$ cat config.mk
export PLATFORM = asap7
export DESIGN_NAME = mdu_seq_flat
export DESIGN_NICKNAME = d
export VERILOG_FILES = /design/src/rtl/mdu_pkg.sv /design/src/rtl/mdu_seq_if.sv /design/src/rtl/mdu_addsub.sv /design/src/rtl/mdu_seq.sv /design/src/flat_wrapper.sv
export SDC_FILE = /design/constraint.sdc
export NUM_CORES = 2
export LEC_CHECK = 0
export ABC_AREA = 1
export BUFFER_PORTS_ARGS = -buffer_cell BUFx2_ASAP7_75t_R
export CORE_MARGIN = 1.2
export CORE_UTILIZATION = 25
export CORNER = WC
export DETAILED_ROUTE_END_ITERATION = 8
export PLACE_DENSITY = 0.37
export SLEW_MARGIN = 20
export SYNTH_ARGS = -nofsm -noshare
export SYNTH_HDL_FRONTEND = slang
export SYNTH_SLANG_ARGS = --single-unit
$ cat constraint.sdc
# times in ps, capacitances in fF
create_clock -name clock -period 1370 [get_ports clock]
set_input_delay 68.5 -clock clock [delete_from_list [all_inputs] [get_ports clock]]
set_output_delay 68.5 -clock clock [all_outputs]
set_load 5 [all_outputs]
$ cat src/rtl/mdu_pkg.sv
// Shared definitions for the RV64M multi-cycle multiply/divide sequencer.
//   XLEN      operand/result width
//   CNT_W     width of the iteration counter (must hold XLEN)
//   OP_*      bit positions of the one-hot in_op encoding
//   state_t   sequencer states
//   DIV0_QUO  quotient returned for division by zero
//   INT_MIN   most negative XLEN-bit value (signed-division overflow dividend)
package mdu_pkg;

    localparam int XLEN  = 64;
    localparam int CNT_W = 7;

    localparam int OP_MUL    = 0;
    localparam int OP_MULH   = 1;
    localparam int OP_MULHU  = 2;
    localparam int OP_MULHSU = 3;
    localparam int OP_DIV    = 4;
    localparam int OP_DIVU   = 5;
    localparam int OP_REM    = 6;
    localparam int OP_REMU   = 7;

    typedef enum logic [1:0] {
        IDLE = 2'd0,
        CALC = 2'd1,
        FIX  = 2'd2,
        DONE = 2'd3
    } state_t;

    localparam logic [XLEN-1:0] DIV0_QUO = '1;
    localparam logic [XLEN-1:0] INT_MIN  = {1'b1, {(XLEN-1){1'b0}}};

endpackage

$ cat src/rtl/mdu_seq_if.sv
// Request/response bundle between the EXU and the multiply/divide sequencer.
//   in_valid/in_ready    request handshake
//   in_op                one-hot {remu,rem,divu,div,mulhsu,mulhu,mulh,mul}
//   in_src1/in_src2      rs1/rs2 values
//   out_valid/out_ready  result handshake
//   out_result           result, stable while out_valid && !out_ready
//   busy                 sequencer not idle
// master: EXU side.  slave: sequencer side.
interface mdu_seq_if;

    logic                      in_valid;
    logic                      in_ready;
    logic [7:0]                in_op;
    logic [mdu_pkg::XLEN-1:0]  in_src1;
    logic [mdu_pkg::XLEN-1:0]  in_src2;
    logic                      out_valid;
    logic                      out_ready;
    logic [mdu_pkg::XLEN-1:0]  out_result;
    logic                      busy;

    modport master (
        output in_valid, in_op, in_src1, in_src2, out_ready,
        input  in_ready, out_valid, out_result, busy
    );

    modport slave (
        input  in_valid, in_op, in_src1, in_src2, out_ready,
        output in_ready, out_valid, out_result, busy
    );

endinterface

$ cat src/rtl/mdu_addsub.sv
// W-bit adder/subtractor with carry-out, shared by the multiply and divide steps.
//   a, b   operands
//   sub    1: a - b (cout=1 means no borrow, i.e. a >= b); 0: a + b
//   sum    W-bit result
//   cout   carry out of the top bit
module mdu_addsub #(
    parameter int W = 65
) (
    input  logic [W-1:0] a,
    input  logic [W-1:0] b,
    input  logic         sub,
    output logic [W-1:0] sum,
    output logic         cout
);

    logic [W:0] full;

    // Subtraction as a + ~b + 1 so the carry-out doubles as the "no borrow" flag.
    assign full = {1'b0, a} + {1'b0, (sub ? ~b : b)} + {{W{1'b0}}, sub};
    assign sum  = full[W-1:0];
    assign cout = full[W];

endmodule

$ cat src/rtl/mdu_seq.sv
// Multi-cycle RV64M multiply/divide sequencer. One bit per cycle on a shared
// XLEN+1-bit adder: shift-add multiply, restoring divide, then one sign-fix cycle.
//   clock     rising-edge clock
//   reset_n   asynchronous active-low reset
//   flush     synchronous kill of any in-flight op, highest priority
//   bus       mdu_seq_if slave: request/response handshakes, result, busy
module mdu_seq
    import mdu_pkg::*;
(
    input  logic        clock,
    input  logic        reset_n,
    input  logic        flush,
    mdu_seq_if.slave    bus
);

    state_t            state, state_next;
    logic [7:0]        op_q;
    logic              sign1_q, sign2_q;
    logic [XLEN-1:0]   opnd_q;      // multiplicand (mul) or divisor (div), magnitude
    logic [XLEN-1:0]   acc_q;       // product high half / partial remainder
    logic [XLEN-1:0]   lsr_q;       // product low half / dividend shifting into quotient
    logic [CNT_W-1:0]  cnt_q;
    logic [XLEN-1:0]   result_q;

    // ---------------- request decode ----------------
    logic [7:0]        op;
    logic              op_valid, is_mul, s1_signed, s2_signed;
    logic              neg1, neg2, src2_zero, div_ovf, accept;
    logic [XLEN-1:0]   abs1, abs2;

    assign op        = bus.in_op;
    assign op_valid  = (op != 8'd0) && ((op & (op - 8'd1)) == 8'd0);
    assign is_mul    = |op[OP_MULHSU:OP_MUL];
    assign s1_signed = op[OP_MUL] | op[OP_MULH] | op[OP_MULHSU] | op[OP_DIV] | op[OP_REM];
    assign s2_signed = op[OP_MUL] | op[OP_MULH] | op[OP_DIV] | op[OP_REM];
    assign neg1      = s1_signed & bus.in_src1[XLEN-1];
    assign neg2      = s2_signed & bus.in_src2[XLEN-1];
    assign abs1      = neg1 ? (~bus.in_src1 + 1'b1) : bus.in_src1;
    assign abs2      = neg2 ? (~bus.in_src2 + 1'b1) : bus.in_src2;
    assign src2_zero = (bus.in_src2 == '0);
    assign div_ovf   = (bus.in_src1 == INT_MIN) && (bus.in_src2 == '1);
    assign accept    = (state == IDLE) && bus.in_valid && !flush;

    // Ops whose result is known at accept time skip the iteration entirely.
    logic            special;
    logic [XLEN-1:0] special_res;

    // NOTE: every signal written in an always_comb gets a default first, so no
    // path leaves it unassigned and no latch is inferred.
    always_comb begin
        special     = 1'b1;
        special_res = '0;
        if (!op_valid) begin
            special_res = '0;
        end else if ((op[OP_DIV] | op[OP_DIVU]) && src2_zero) begin
            special_res = DIV0_QUO;
        end else if ((op[OP_REM] | op[OP_REMU]) && src2_zero) begin
            special_res = bus.in_src1;
        end else if (op[OP_DIV] && div_ovf) begin
            special_res = bus.in_src1;
        end else if (op[OP_REM] && div_ovf) begin
            special_res = '0;
        end else begin
            special = 1'b0;
        end
    end

    // ---------------- FSM ----------------
    // NOTE: sequential state uses non-blocking assignments so every register
    // samples pre-edge values regardless of block ordering.
    always_ff @(posedge clock or negedge reset_n) begin
        if (!reset_n) state <= IDLE;
        else          state <= state_next;
    end

    always_comb begin
        state_next = state;
        unique case (state)
            IDLE:    if (accept) state_next = special ? DONE : CALC;
            CALC:    if (cnt_q == CNT_W'(1)) state_next = FIX;
            FIX:     state_next = DONE;
            DONE:    if (bus.out_ready) state_next = IDLE;
            default: state_next = IDLE;
        endcase
        if (flush) state_next = IDLE;
    end

    assign bus.in_ready   = (state == IDLE);
    assign bus.busy       = (state != IDLE);
    assign bus.out_valid  = (state == DONE);
    assign bus.out_result = result_q;

    // ---------------- shared adder ----------------
    logic            op_is_mul_q;
    logic [XLEN:0]   add_a, add_b, add_sum;
    logic            add_sub, add_cout;

    assign op_is_mul_q = |op_q[OP_MULHSU:OP_MUL];

    always_comb begin
        add_a   = {1'b0, acc_q};
        add_b   = '0;
        add_sub = 1'b0;
        if (op_is_mul_q) begin
            // Add the multiplicand only when the current multiplier bit is set.
            add_b = lsr_q[0] ? {1'b0, opnd_q} : '0;
        end else begin
            // Trial subtract from the remainder shifted left by one dividend bit.
            add_a   = {acc_q, lsr_q[XLEN-1]};
            add_b   = {1'b0, opnd_q};
            add_sub = 1'b1;
        end
    end

    mdu_addsub #(.W(XLEN + 1)) u_addsub (
        .a    (add_a),
        .b    (add_b),
        .sub  (add_sub),
        .sum  (add_sum),
        .cout (add_cout)
    );

    // ---------------- datapath ----------------
    // NOTE: datapath registers are reset too, so no stale operand or partial
    // result survives a reset taken mid-operation.
    always_ff @(posedge clock or negedge reset_n) begin
        if (!reset_n) begin
            op_q    <= '0;
            sign1_q <= 1'b0;
            sign2_q <= 1'b0;
            opnd_q  <= '0;
            acc_q   <= '0;
            lsr_q   <= '0;
            cnt_q   <= '0;
        end else if (accept) begin
            op_q    <= op;
            sign1_q <= neg1;
            sign2_q <= neg2;
            opnd_q  <= is_mul ? abs1 : abs2;
            lsr_q   <= is_mul ? abs2 : abs1;
            acc_q   <= '0;
            cnt_q   <= CNT_W'(XLEN);
        end else if (state == CALC) begin
            cnt_q <= cnt_q - 1'b1;
            if (op_is_mul_q) begin
                acc_q <= add_sum[XLEN:1];
                lsr_q <= {add_sum[0], lsr_q[XLEN-1:1]};
            end else begin
                acc_q <= add_cout ? add_sum[XLEN-1:0] : add_a[XLEN-1:0];
                lsr_q <= {lsr_q[XLEN-2:0], add_cout};
            end
        end
    end

    // ---------------- sign fix and result select ----------------
    logic [2*XLEN-1:0] prod_fix;
    logic [XLEN-1:0]   quo_fix, rem_fix, fix_res;

    always_comb begin
        prod_fix = {acc_q, lsr_q};
        if (sign1_q ^ sign2_q) prod_fix = ~prod_fix + 1'b1;
        quo_fix = (sign1_q ^ sign2_q) ? (~lsr_q + 1'b1) : lsr_q;
        rem_fix = sign1_q ? (~acc_q + 1'b1) : acc_q;

        fix_res = rem_fix;
        if (op_q[OP_MUL])
            fix_res = prod_fix[XLEN-1:0];
        else if (op_q[OP_MULH] | op_q[OP_MULHU] | op_q[OP_MULHSU])
            fix_res = prod_fix[2*XLEN-1:XLEN];
        else if (op_q[OP_DIV] | op_q[OP_DIVU])
            fix_res = quo_fix;
    end

    // The result register only moves on entry to DONE, so it holds through backpressure.
    always_ff @(posedge clock or negedge reset_n) begin
        if (!reset_n) begin
            result_q <= '0;
        end else if (accept && special) begin
            result_q <= special_res;
        end else if ((state == FIX) && !flush) begin
            result_q <= fix_res;
        end
    end

endmodule

$ cat src/flat_wrapper.sv
// flat-port wrapper written by rule: the top's interface ports become plain ports
module mdu_seq_flat import mdu_pkg::*;
  (clock, reset_n, flush, bus_in_valid, bus_in_op, bus_in_src1, bus_in_src2, bus_out_ready, bus_in_ready, bus_out_valid, bus_out_result, bus_busy);
  mdu_seq_if bus_i ();
  input  logic clock;
  input  logic reset_n;
  input  logic flush;
  input wire logic [$bits(bus_i.in_valid)-1:0] bus_in_valid;
  input wire logic [$bits(bus_i.in_op)-1:0] bus_in_op;
  input wire logic [$bits(bus_i.in_src1)-1:0] bus_in_src1;
  input wire logic [$bits(bus_i.in_src2)-1:0] bus_in_src2;
  input wire logic [$bits(bus_i.out_ready)-1:0] bus_out_ready;
  output wire logic [$bits(bus_i.in_ready)-1:0] bus_in_ready;
  output wire logic [$bits(bus_i.out_valid)-1:0] bus_out_valid;
  output wire logic [$bits(bus_i.out_result)-1:0] bus_out_result;
  output wire logic [$bits(bus_i.busy)-1:0] bus_busy;
  assign bus_i.in_valid = bus_in_valid;
  assign bus_i.in_op = bus_in_op;
  assign bus_i.in_src1 = bus_in_src1;
  assign bus_i.in_src2 = bus_in_src2;
  assign bus_i.out_ready = bus_out_ready;
  assign bus_in_ready = bus_i.in_ready;
  assign bus_out_valid = bus_i.out_valid;
  assign bus_out_result = bus_i.out_result;
  assign bus_busy = bus_i.busy;
  mdu_seq u_core (.clock(clock), .reset_n(reset_n), .flush(flush), .bus(bus_i));
endmodule
$ cat asap7_excerpts/config.mk
# Excerpt of asap7/config.mk
# The design's config.mk overrides what is set with ?=.
export DONT_USE_CELLS          = *x1p*_ASAP7* *xp*_ASAP7*
export DONT_USE_CELLS          += SDF* ICG*
export IO_PLACER_H             ?= M4
export IO_PLACER_V             ?= M5
export PLACE_DENSITY ?= 0.60
export MIN_ROUTING_LAYER       ?= M2
export MIN_CLK_ROUTING_LAYER   ?= M4
export MAX_ROUTING_LAYER       ?= M7
$ cat asap7_excerpts/tech.lef
# Excerpt of asap7/lef/asap7_tech_1x_201209.lef
LAYER M1
  TYPE ROUTING ;
  DIRECTION VERTICAL ;
  PITCH 0.036 ;
  WIDTH 0.018 ;
END M1
LAYER M2
  TYPE ROUTING ;
  DIRECTION HORIZONTAL ;
  WIDTH 0.018 ;
  PITCH 0.045 0.036 ;
END M2
LAYER M3
  TYPE ROUTING ;
  DIRECTION VERTICAL ;
  PITCH 0.036 ;
  WIDTH 0.018 ;
END M3
LAYER M4
  TYPE ROUTING ;
  DIRECTION HORIZONTAL ;
  PITCH 0.048 ;
  WIDTH 0.024 ;
END M4
LAYER M5
  TYPE ROUTING ;
  DIRECTION VERTICAL ;
  PITCH 0.048 ;
  WIDTH 0.024 ;
END M5
LAYER M6
  TYPE ROUTING ;
  DIRECTION HORIZONTAL ;
  PITCH 0.064 ;
  WIDTH 0.032 ;
END M6
LAYER M7
  TYPE ROUTING ;
  DIRECTION VERTICAL ;
  PITCH 0.064 ;
  WIDTH 0.032 ;
  TYPE ROUTING ;
  DIRECTION VERTICAL ;
END M7
# Excerpt of asap7/lef/asap7sc7p5t_28_R_1x_220121a.lef
SITE asap7sc7p5t
  CLASS CORE ;
  SIZE 0.054 BY 0.270 ;
END asap7sc7p5t
$ cat asap7_excerpts/setRC.tcl
# Excerpt of asap7/setRC.tcl
# Resistance in kohm and capacitance in fF, per um of wire. Final timing uses extracted values instead.
set_layer_rc -layer M2 -resistance 4.62311E-02 -capacitance 1.84542E-01
set_layer_rc -layer M3 -resistance 3.63251E-02 -capacitance 1.53955E-01
set_layer_rc -layer M4 -resistance 2.03083E-02 -capacitance 1.89434E-01
set_layer_rc -layer M5 -resistance 1.93005E-02 -capacitance 1.71593E-01
set_layer_rc -layer M6 -resistance 1.18619E-02 -capacitance 1.76146E-01
set_layer_rc -layer M7 -resistance 1.25311E-02 -capacitance 1.47030E-01
set_wire_rc -signal -resistance 3.23151E-02 -capacitance 1.73323E-01
set_wire_rc -clock -resistance 5.13971E-02 -capacitance 1.44549E-01
$ cat asap7_excerpts/cells.lib
/* Parts of the Liberty data used for synthesis and timing (excerpt, values as in the source).
   Cells: for some kinds of gate, the type with the most total area after synthesis. It also covers
   part of the worst setup path after synthesis. Some of that path's arcs have their delay table, in
   full. Units and nominal conditions, the same in each file, are given once. Everything else is
   left out. */
/* asap7/lib/NLDM/asap7sc7p5t_AO_RVT_SS_nldm_211120.lib.gz */
library (asap7sc7p5t_AO_RVT_SS_nldm_211120) {
  delay_model : table_lookup;
  capacitive_load_unit (1,ff);
  leakage_power_unit : "1pW";
  time_unit : "1ps";
  voltage_unit : "1V";
  nom_temperature : 100;
  nom_voltage : 0.63;
  operating_conditions (PVT_0P63V_100C) {
    process : 1;
    temperature : 100;
    voltage : 0.63;
  }
  cell (AOI21x1_ASAP7_75t_R) {
    area : 0.11664;
    leakage_power () {
      value : 1808.77;
    }
    pin (Y) {
      direction : output;
      function : "(!A1 * !B) + (!A2 * !B)";
      max_capacitance : 23.04;
    }
    pin (A1) {
      direction : input;
      capacitance : 1.02945;
    }
    pin (A2) {
      direction : input;
      capacitance : 0.885352;
    }
    pin (B) {
      direction : input;
      capacitance : 1.06635;
    }
  }
}
/* asap7/lib/NLDM/asap7sc7p5t_OA_RVT_SS_nldm_211120.lib.gz */
library (asap7sc7p5t_OA_RVT_SS_nldm_211120) {
  lu_table_template (delay_template_7x7_x1) {
    variable_1 : input_net_transition;
    variable_2 : total_output_net_capacitance;
  }
  cell (OAI21x1_ASAP7_75t_R) {
    area : 0.11664;
    leakage_power () {
      value : 1909.21;
    }
    pin (Y) {
      direction : output;
      function : "(!A1 * !A2) + (!B)";
      max_capacitance : 46.08;
      timing () {
        related_pin : "A2";
        timing_sense : negative_unate;
        timing_type : combinational;
        cell_rise (delay_template_7x7_x1) {
          index_1 ("5, 10, 20, 40, 80, 160, 320");
          index_2 ("0.72, 1.44, 2.88, 5.76, 11.52, 23.04, 46.08");
          values ( \
            "15.0176, 19.6374, 28.8024, 47.0691, 83.5024, 156.346, 302.021", \
            "16.3733, 20.9956, 30.1969, 48.4706, 84.9119, 157.78, 303.42", \
            "18.913, 23.5581, 32.7193, 51.0865, 87.5827, 160.341, 305.983", \
            "23.016, 28.2691, 37.8724, 56.1437, 92.663, 165.4, 311.097", \
            "28.5238, 35.1494, 46.5346, 66.335, 102.907, 175.657, 321.127", \
            "35.9965, 44.2445, 58.6975, 82.664, 122.738, 195.824, 341.827", \
            "45.8572, 56.72, 75.1071, 105.351, 154.094, 237.068, 381.341" \
          );
        }
      }
    }
    pin (A1) {
      direction : input;
      capacitance : 1.02824;
    }
    pin (A2) {
      direction : input;
      capacitance : 0.874367;
    }
    pin (B) {
      direction : input;
      capacitance : 1.16756;
    }
  }
}
/* asap7/lib/NLDM/asap7sc7p5t_SEQ_RVT_SS_nldm_220123.lib */
library (asap7sc7p5t_SEQ_RVT_SS_nldm_220123) {
  cell (DFFASRHQNx1_ASAP7_75t_R) {
    area : 0.37908;
    leakage_power () {
      value : 4004.39;
    }
    pin (QN) {
      direction : output;
      function : "IQN";
      max_capacitance : 46.08;
    }
    pin (CLK) {
      direction : input;
      capacitance : 0.433982;
    }
    pin (D) {
      direction : input;
      capacitance : 0.527811;
    }
    pin (RESETN) {
      direction : input;
      capacitance : 0.704025;
    }
    pin (SETN) {
      direction : input;
      capacitance : 1.02641;
    }
    ff (IQN,IQNN) {
      clear : "!SETN";
      clocked_on : "CLK";
      next_state : "!D";
      preset : "!RESETN";
    }
  }
}
/* asap7/lib/NLDM/asap7sc7p5t_SIMPLE_RVT_SS_nldm_211120.lib.gz */
library (asap7sc7p5t_SIMPLE_RVT_SS_nldm_211120) {
  lu_table_template (delay_template_7x7_x1) {
    variable_1 : input_net_transition;
    variable_2 : total_output_net_capacitance;
  }
  cell (NAND2x1_ASAP7_75t_R) {
    area : 0.08748;
    leakage_power () {
      value : 1019.9;
    }
    pin (Y) {
      direction : output;
      function : "(!A) + (!B)";
      max_capacitance : 46.08;
    }
    pin (A) {
      direction : input;
      capacitance : 0.924899;
    }
    pin (B) {
      direction : input;
      capacitance : 0.924444;
    }
  }
  cell (NOR2x1_ASAP7_75t_R) {
    area : 0.08748;
    pin (Y) {
      direction : output;
      function : "(!A * !B)";
      max_capacitance : 46.08;
      timing () {
        related_pin : "B";
        timing_sense : negative_unate;
        timing_type : combinational;
        cell_fall (delay_template_7x7_x1) {
          index_1 ("5, 10, 20, 40, 80, 160, 320");
          index_2 ("0.72, 1.44, 2.88, 5.76, 11.52, 23.04, 46.08");
          values ( \
            "10.1934, 13.9223, 20.9734, 34.9962, 62.8774, 118.555, 229.875", \
            "11.8605, 15.5936, 22.746, 36.7519, 64.6009, 120.45, 231.687", \
            "15.4593, 19.281, 26.4083, 40.5106, 68.3756, 124.102, 235.211", \
            "20.5977, 25.8017, 33.9297, 48.0459, 75.9674, 131.651, 242.712", \
            "27.8939, 35.2207, 46.3748, 63.4005, 91.3216, 146.939, 257.706", \
            "38.4387, 48.4326, 64.1508, 87.6635, 122.453, 178.686, 287.481", \
            "53.7454, 67.3051, 89.0294, 120.683, 169.392, 239.551, 352.34" \
          );
        }
      }
    }
    pin (A) {
      direction : input;
      capacitance : 0.940205;
    }
    pin (B) {
      direction : input;
      capacitance : 0.955654;
    }
  }
  cell (XOR2x2_ASAP7_75t_R) {
    area : 0.16038;
    leakage_power () {
      value : 3291.53;
    }
    pin (Y) {
      direction : output;
      function : "(A * !B) + (!A * B)";
      max_capacitance : 92.16;
    }
    pin (A) {
      direction : input;
      capacitance : 0.847255;
    }
    pin (B) {
      direction : input;
      capacitance : 0.901156;
    }
  }
}
Cells and area after synthesis, for the excerpt's cell types
- cells by type (cell ; count ; total area (um^2)):
    DFFASRHQNx1 ; 273 ; 103.489
    OAI21x1 ; 748 ; 87.247
    NAND2x1 ; 776 ; 67.884
    AOI21x1 ; 552 ; 64.385
    XOR2x2 ; 339 ; 54.369
    NOR2x1 ; 608 ; 53.188
    types not in the excerpt (36) ; 2489 ; 207.605
    total ; 5785 ; 638.167

Slew, load and delay along the worst setup path after synthesis
OpenSTA, ideal clock, no wires.
- path kind: register to register
- launch clock arrival: 0.0 ps
- arc by arc (cell ; timing arc ; edges ; slew at the input (ps) ; fanout ; load capacitance (fF) ; arc delay (ps) ; arrival at the output (ps)):
    DFFASRHQNx1 ; CLK->QN ; rise->fall ; 0.0 ; 4 ; 3.66 ; 107.6 ; 107.6
    NAND2x2 ; A->Y ; fall->rise ; 67.4 ; 8 ; 6.35 ; 53.6 ; 161.2
    NOR2x2 ; A->Y ; rise->fall ; 65.7 ; 2 ; 1.71 ; 30.2 ; 191.4
    BUFx6f ; A->Y ; fall->fall ; 28.9 ; 10 ; 8.50 ; 37.9 ; 229.4
    BUFx6f ; A->Y ; fall->fall ; 21.7 ; 10 ; 9.42 ; 36.4 ; 265.7
    BUFx6f ; A->Y ; fall->fall ; 23.0 ; 10 ; 8.42 ; 35.9 ; 301.6
    BUFx3 ; A->Y ; fall->fall ; 21.5 ; 10 ; 7.70 ; 43.0 ; 344.6
    AOI21x1 ; B->Y ; fall->rise ; 32.6 ; 2 ; 1.59 ; 29.1 ; 373.7
    AOI21x1 ; B->Y ; rise->fall ; 37.9 ; 3 ; 2.53 ; 27.8 ; 401.4
    INVx1 ; A->Y ; fall->rise ; 37.8 ; 1 ; 1.39 ; 25.6 ; 427.1
    FAx1 ; CI->CON ; rise->fall ; 30.2 ; 4 ; 3.71 ; 55.0 ; 482.0
    INVx1 ; A->Y ; fall->rise ; 89.4 ; 1 ; 1.07 ; 32.4 ; 514.4
    AOI21x1 ; B->Y ; rise->fall ; 39.6 ; 1 ; 0.87 ; 19.9 ; 534.4
    OAI21x1 ; A2->Y ; fall->rise ; 21.8 ; 3 ; 2.57 ; 31.2 ; 565.6
    OAI21x1 ; A2->Y ; rise->fall ; 50.8 ; 3 ; 2.65 ; 30.9 ; 596.4
    NAND2x1 ; B->Y ; fall->rise ; 37.5 ; 2 ; 1.81 ; 31.0 ; 627.5
    NAND2x1 ; B->Y ; rise->fall ; 37.7 ; 2 ; 1.77 ; 23.8 ; 651.3
    NAND2x1 ; B->Y ; fall->rise ; 27.1 ; 4 ; 3.55 ; 38.8 ; 690.1
    AOI21x1 ; A1->Y ; rise->fall ; 62.3 ; 3 ; 3.06 ; 39.6 ; 729.7
    NOR2x1 ; B->Y ; fall->rise ; 46.6 ; 2 ; 1.88 ; 31.3 ; 760.9
    NOR2x1 ; B->Y ; rise->fall ; 41.2 ; 1 ; 0.87 ; 21.9 ; 782.8
    OAI21x1 ; A2->Y ; fall->rise ; 22.5 ; 1 ; 0.89 ; 20.5 ; 803.4
    AOI21x1 ; A2->Y ; rise->fall ; 30.3 ; 1 ; 0.87 ; 17.5 ; 820.9
    OAI21x1 ; A2->Y ; fall->rise ; 20.4 ; 1 ; 0.53 ; 17.8 ; 838.6
- arrival: 838.6 ps
- required time: 1330.9 ps
- path slack: 492.3 ps

==> reports/results.ini <==
[power_and_ir_drop]
p_leak_nw = 6964
power_density_nw_per_um2 = 5045
power_frac_seq_pct = 14.2
clkPwrFrac_pct = 6.8
p_sw_mw = 1.942
peakVddDrop_v = 0.001640
combPwrFrac_pct = 79.1
switching_share_pct = 56.51
p_int_mw = 1.487

[worst_setup_path]
rrSetupSlack_ps = 126
cp.required_ps = 1450
critPathKind = flip-flop to flip-flop
reg2reg_depth = 21
crit_path_max_fanout = 28
crit_arrival_ps = 1324
r2r_start = u_core.op_q[1]
start_kind = flip-flop
r2r-end = u_core.acc_q[42]
end_kind = flip-flop

[routing]
wire_per_inst_um = 4.292
antenna_left = 0
via_per_inst = 8.343
routed_wl_mm = 28.57
drcViolationCount = 0
num_vias = 55540
drtIter0Drc = 923
drtPass1Iterations = 5

[clock_tree]
cts_inserted_buffers = 23
clock_latency_ps = 129
cts.sinks = 273
cts_root_buffer = BUFx16f
clk_pin_slew_worst_paths_ps = 21
hold_buffers = 53
cts.path.max_buffers = 3
htree_levels = 1
post-cts-setup-buffer-count = 0
tritoncts = built

[placed_design]
post-place-ws_ps = 202.1
gp_congestion = 0.6326
hpwl_mm = 23.89
dpl_cell_area_um2 = 662.6
dp.cells = 6553
io_buffers = 207

[hold_path]
hold-path-endpoint = u_core.bus.out_result[8]
hold_class = primary input to flip-flop
hold_depth = 4
worstHoldStart = bus_in_src1[8]

[synth]
syn_area_um2 = 638.2
synth_seq_area_share_pct = 16.22
synthArstFlopShare_pct = 100.0
ys_ff_latch = 273
synthDistinctLibCells = 42
syn-instance-count = 5785
yosysWarnings = 1
yosys-top-cells-count = NAND2x1 (776), OAI21x1 (748), INVx1 (614), NOR2x1 (608), AOI21x1 (552)
synth.avg_cell_area_um2 = 0.1103
ys.flop_type = DFFASRHQNx1
synth_top_area_share_pct = 16.22
ys_top_cells_by_area = DFFASRHQNx1 (16%), OAI21x1 (14%), NAND2x1 (11%)
synth_area_leader_cell = DFFASRHQNx1
yosysMostFrequentCell = NAND2x1

[sta]
fmax_mhz = 804.0
period_share_pct = 90.79
setup_violations = 0
relSlewSlack_pct = 18.74
drv_slew = 0
setup_ws_ps = 126.2
setup_tns_ps = 0
fin_skew_ps = 17.01
report.final.hold_viol_count = 0
min_period_ps = 1244
rsz0062_at_grt = no
worst_pin_slew_ps = 260.0

[layout]
nNetsFinal = 6222
multi_input_area_um2 = 480.2
finalNonFillerCells = 6657
final_layout_size_suffix_gt1_share_pct = 19.70
regArea_um2 = 103.5
n_antenna_cell = 0
synthToLayoutAreaGrowth_pct = 6.731
design_area_um2 = 681.1
fillers = 12320

[floorplanning]
die_h_um = 52.92
dieWidth_um = 52.92
pin_count = 208
start_util_pct = 25.20
num_rows = 186
coreArea_um2 = 2533
dieArea_um2 = 2801

[global_routing]
grt_use_total_pct = 11.79
grt_max_degree = 65
grt_pass1_wl_mm = 37.54
grt-ovfl-total = 0
grt_pass1_vias = 46460

[status]
status = finished, final reports clean

[flow_run]
drv_cap = 0

## per-layer routing
metal / vias up / wire length (um) / part of all wire (%) / GRT usage [%]
M7: - / 0 / 0 / 0
M6: 0 / 0 / 0 / 0
M5: 0 / 614 / 2.1 / 1.556
M4: 229 / 2004 / 7.0 / 2.977
M3: 2759 / 13800 / 48 / 24.04
M2: 33020 / 12150 / 43 / 28.50
M1: 19530 / - / - / -
## sequential cells by signal, indices dropped and copies added, names as in the netlist
| signal | flops |
|---|---|
| u_core.op_q | 6 |
| u_core.lsr_q | 64 |
| u_core.sign1_q | 1 |
| u_core.opnd_q | 64 |
| u_core.acc_q | 64 |
| u_core.cnt_q | 7 |
| u_core.sign2_q | 1 |
| u_core.bus.out_result | 64 |
| u_core.state | 2 |
## power by group through the flow
stage / clock, mW / sequential [mW] / combinational, mW
2_1_floorplan: 0 / 0.377 / 2.25
3_3_place_gp: 0 / 0.489 / 2.69
3_5_place_dp: 0 / 0.488 / 2.69
4_1_cts: 0.237 / 0.485 / 2.70
5_1_grt: 0.243 / 0.495 / 2.82
6_report: 0.233 / 0.486 / 2.72
## worst max-delay path, stage by stage (launching register included)
cell and delay, ps:
DFFASRHQNx1 118, NAND2x2 71, NOR2x2 42, BUFx6f 48, BUFx3 88, NAND2x1 59, OAI21x1 46, XNOR2x2 67
NOR2x1 37, NAND2x1 52, NOR2x2 40, NAND2x1 44, NOR2x1 39, NAND3x1 39, NAND3x2 28, BUFx6f 43
BUFx16f 46, BUFx16f 52, BUFx2 90, OAI21x1 29, AOI21x1 22, OAI21x1 19
## layout by cell type (no fill, tap or decap), types with 104 or more instances in the layout
cell type    count
TIEHIx1        273
DFFASRHQNx1    273
OA21x2         158
INVx1          603
BUFx2          301
NAND2x1        776
OAI21x1        748
AND2x2         204
AND4x1         104
AND3x1         245
NOR2x1         608
AO21x1         465
XOR2x2         339
AOI21x1        552
## worst max path at each step
stage	startpoint	end	cells after the start
CTS	u_core.op_q[1]	u_core.acc_q[55]	19
detailed placement	u_core.op_q[1]	u_core.acc_q[42]	19
global placement	u_core.op_q[1]	u_core.acc_q[42]	19
floorplan	u_core.op_q[1]	u_core.acc_q[46]	23
global route	u_core.op_q[1]	u_core.acc_q[42]	21
finish	u_core.op_q[1]	u_core.acc_q[42]	21
## layout make-up
type | instances | area share (%)
clock inverters | 12 | 0.2890
flip-flops and latches | 273 | 15.19
inverters | 615 | 4.005
tie cells | 273 | 1.753
multi-input cells | 4539 | 70.50
clock buffers | 30 | 1.550
well taps | 560 | 2.397
repair buffers | 355 | 4.309
## cells by family (layout without fill, tap and decap cells)
| family | after synthesis | count (layout) | synth area share (%) |
|---|---|---|---|
| compound gates | 2029 | 2029 | 35.03 |
| xor+xnor | 378 | 378 | 9.502 |
| fa+ha+maj | 3 | 3 | 0.07311 |
| buf+inv | 972 | 1012 | 8.529 |
| flops | 273 | 273 | 16.22 |
| other cells | 1 | 273 | 0.006854 |
| simple gates | 2129 | 2129 | 30.64 |
## metrics by stage
step,hold slack (ps),util [%],power [mW]
after CTS,0.02505,26.81,3.422
after detailed placement,85.93,26.16,3.179
after global routing,6.859,26.89,3.558
after floorplan,40.25,-,2.623
final,17.01,26.89,3.436
after global placement,84.13,26.15,3.182
Note: power is estimated with default switching activity, not from simulation.
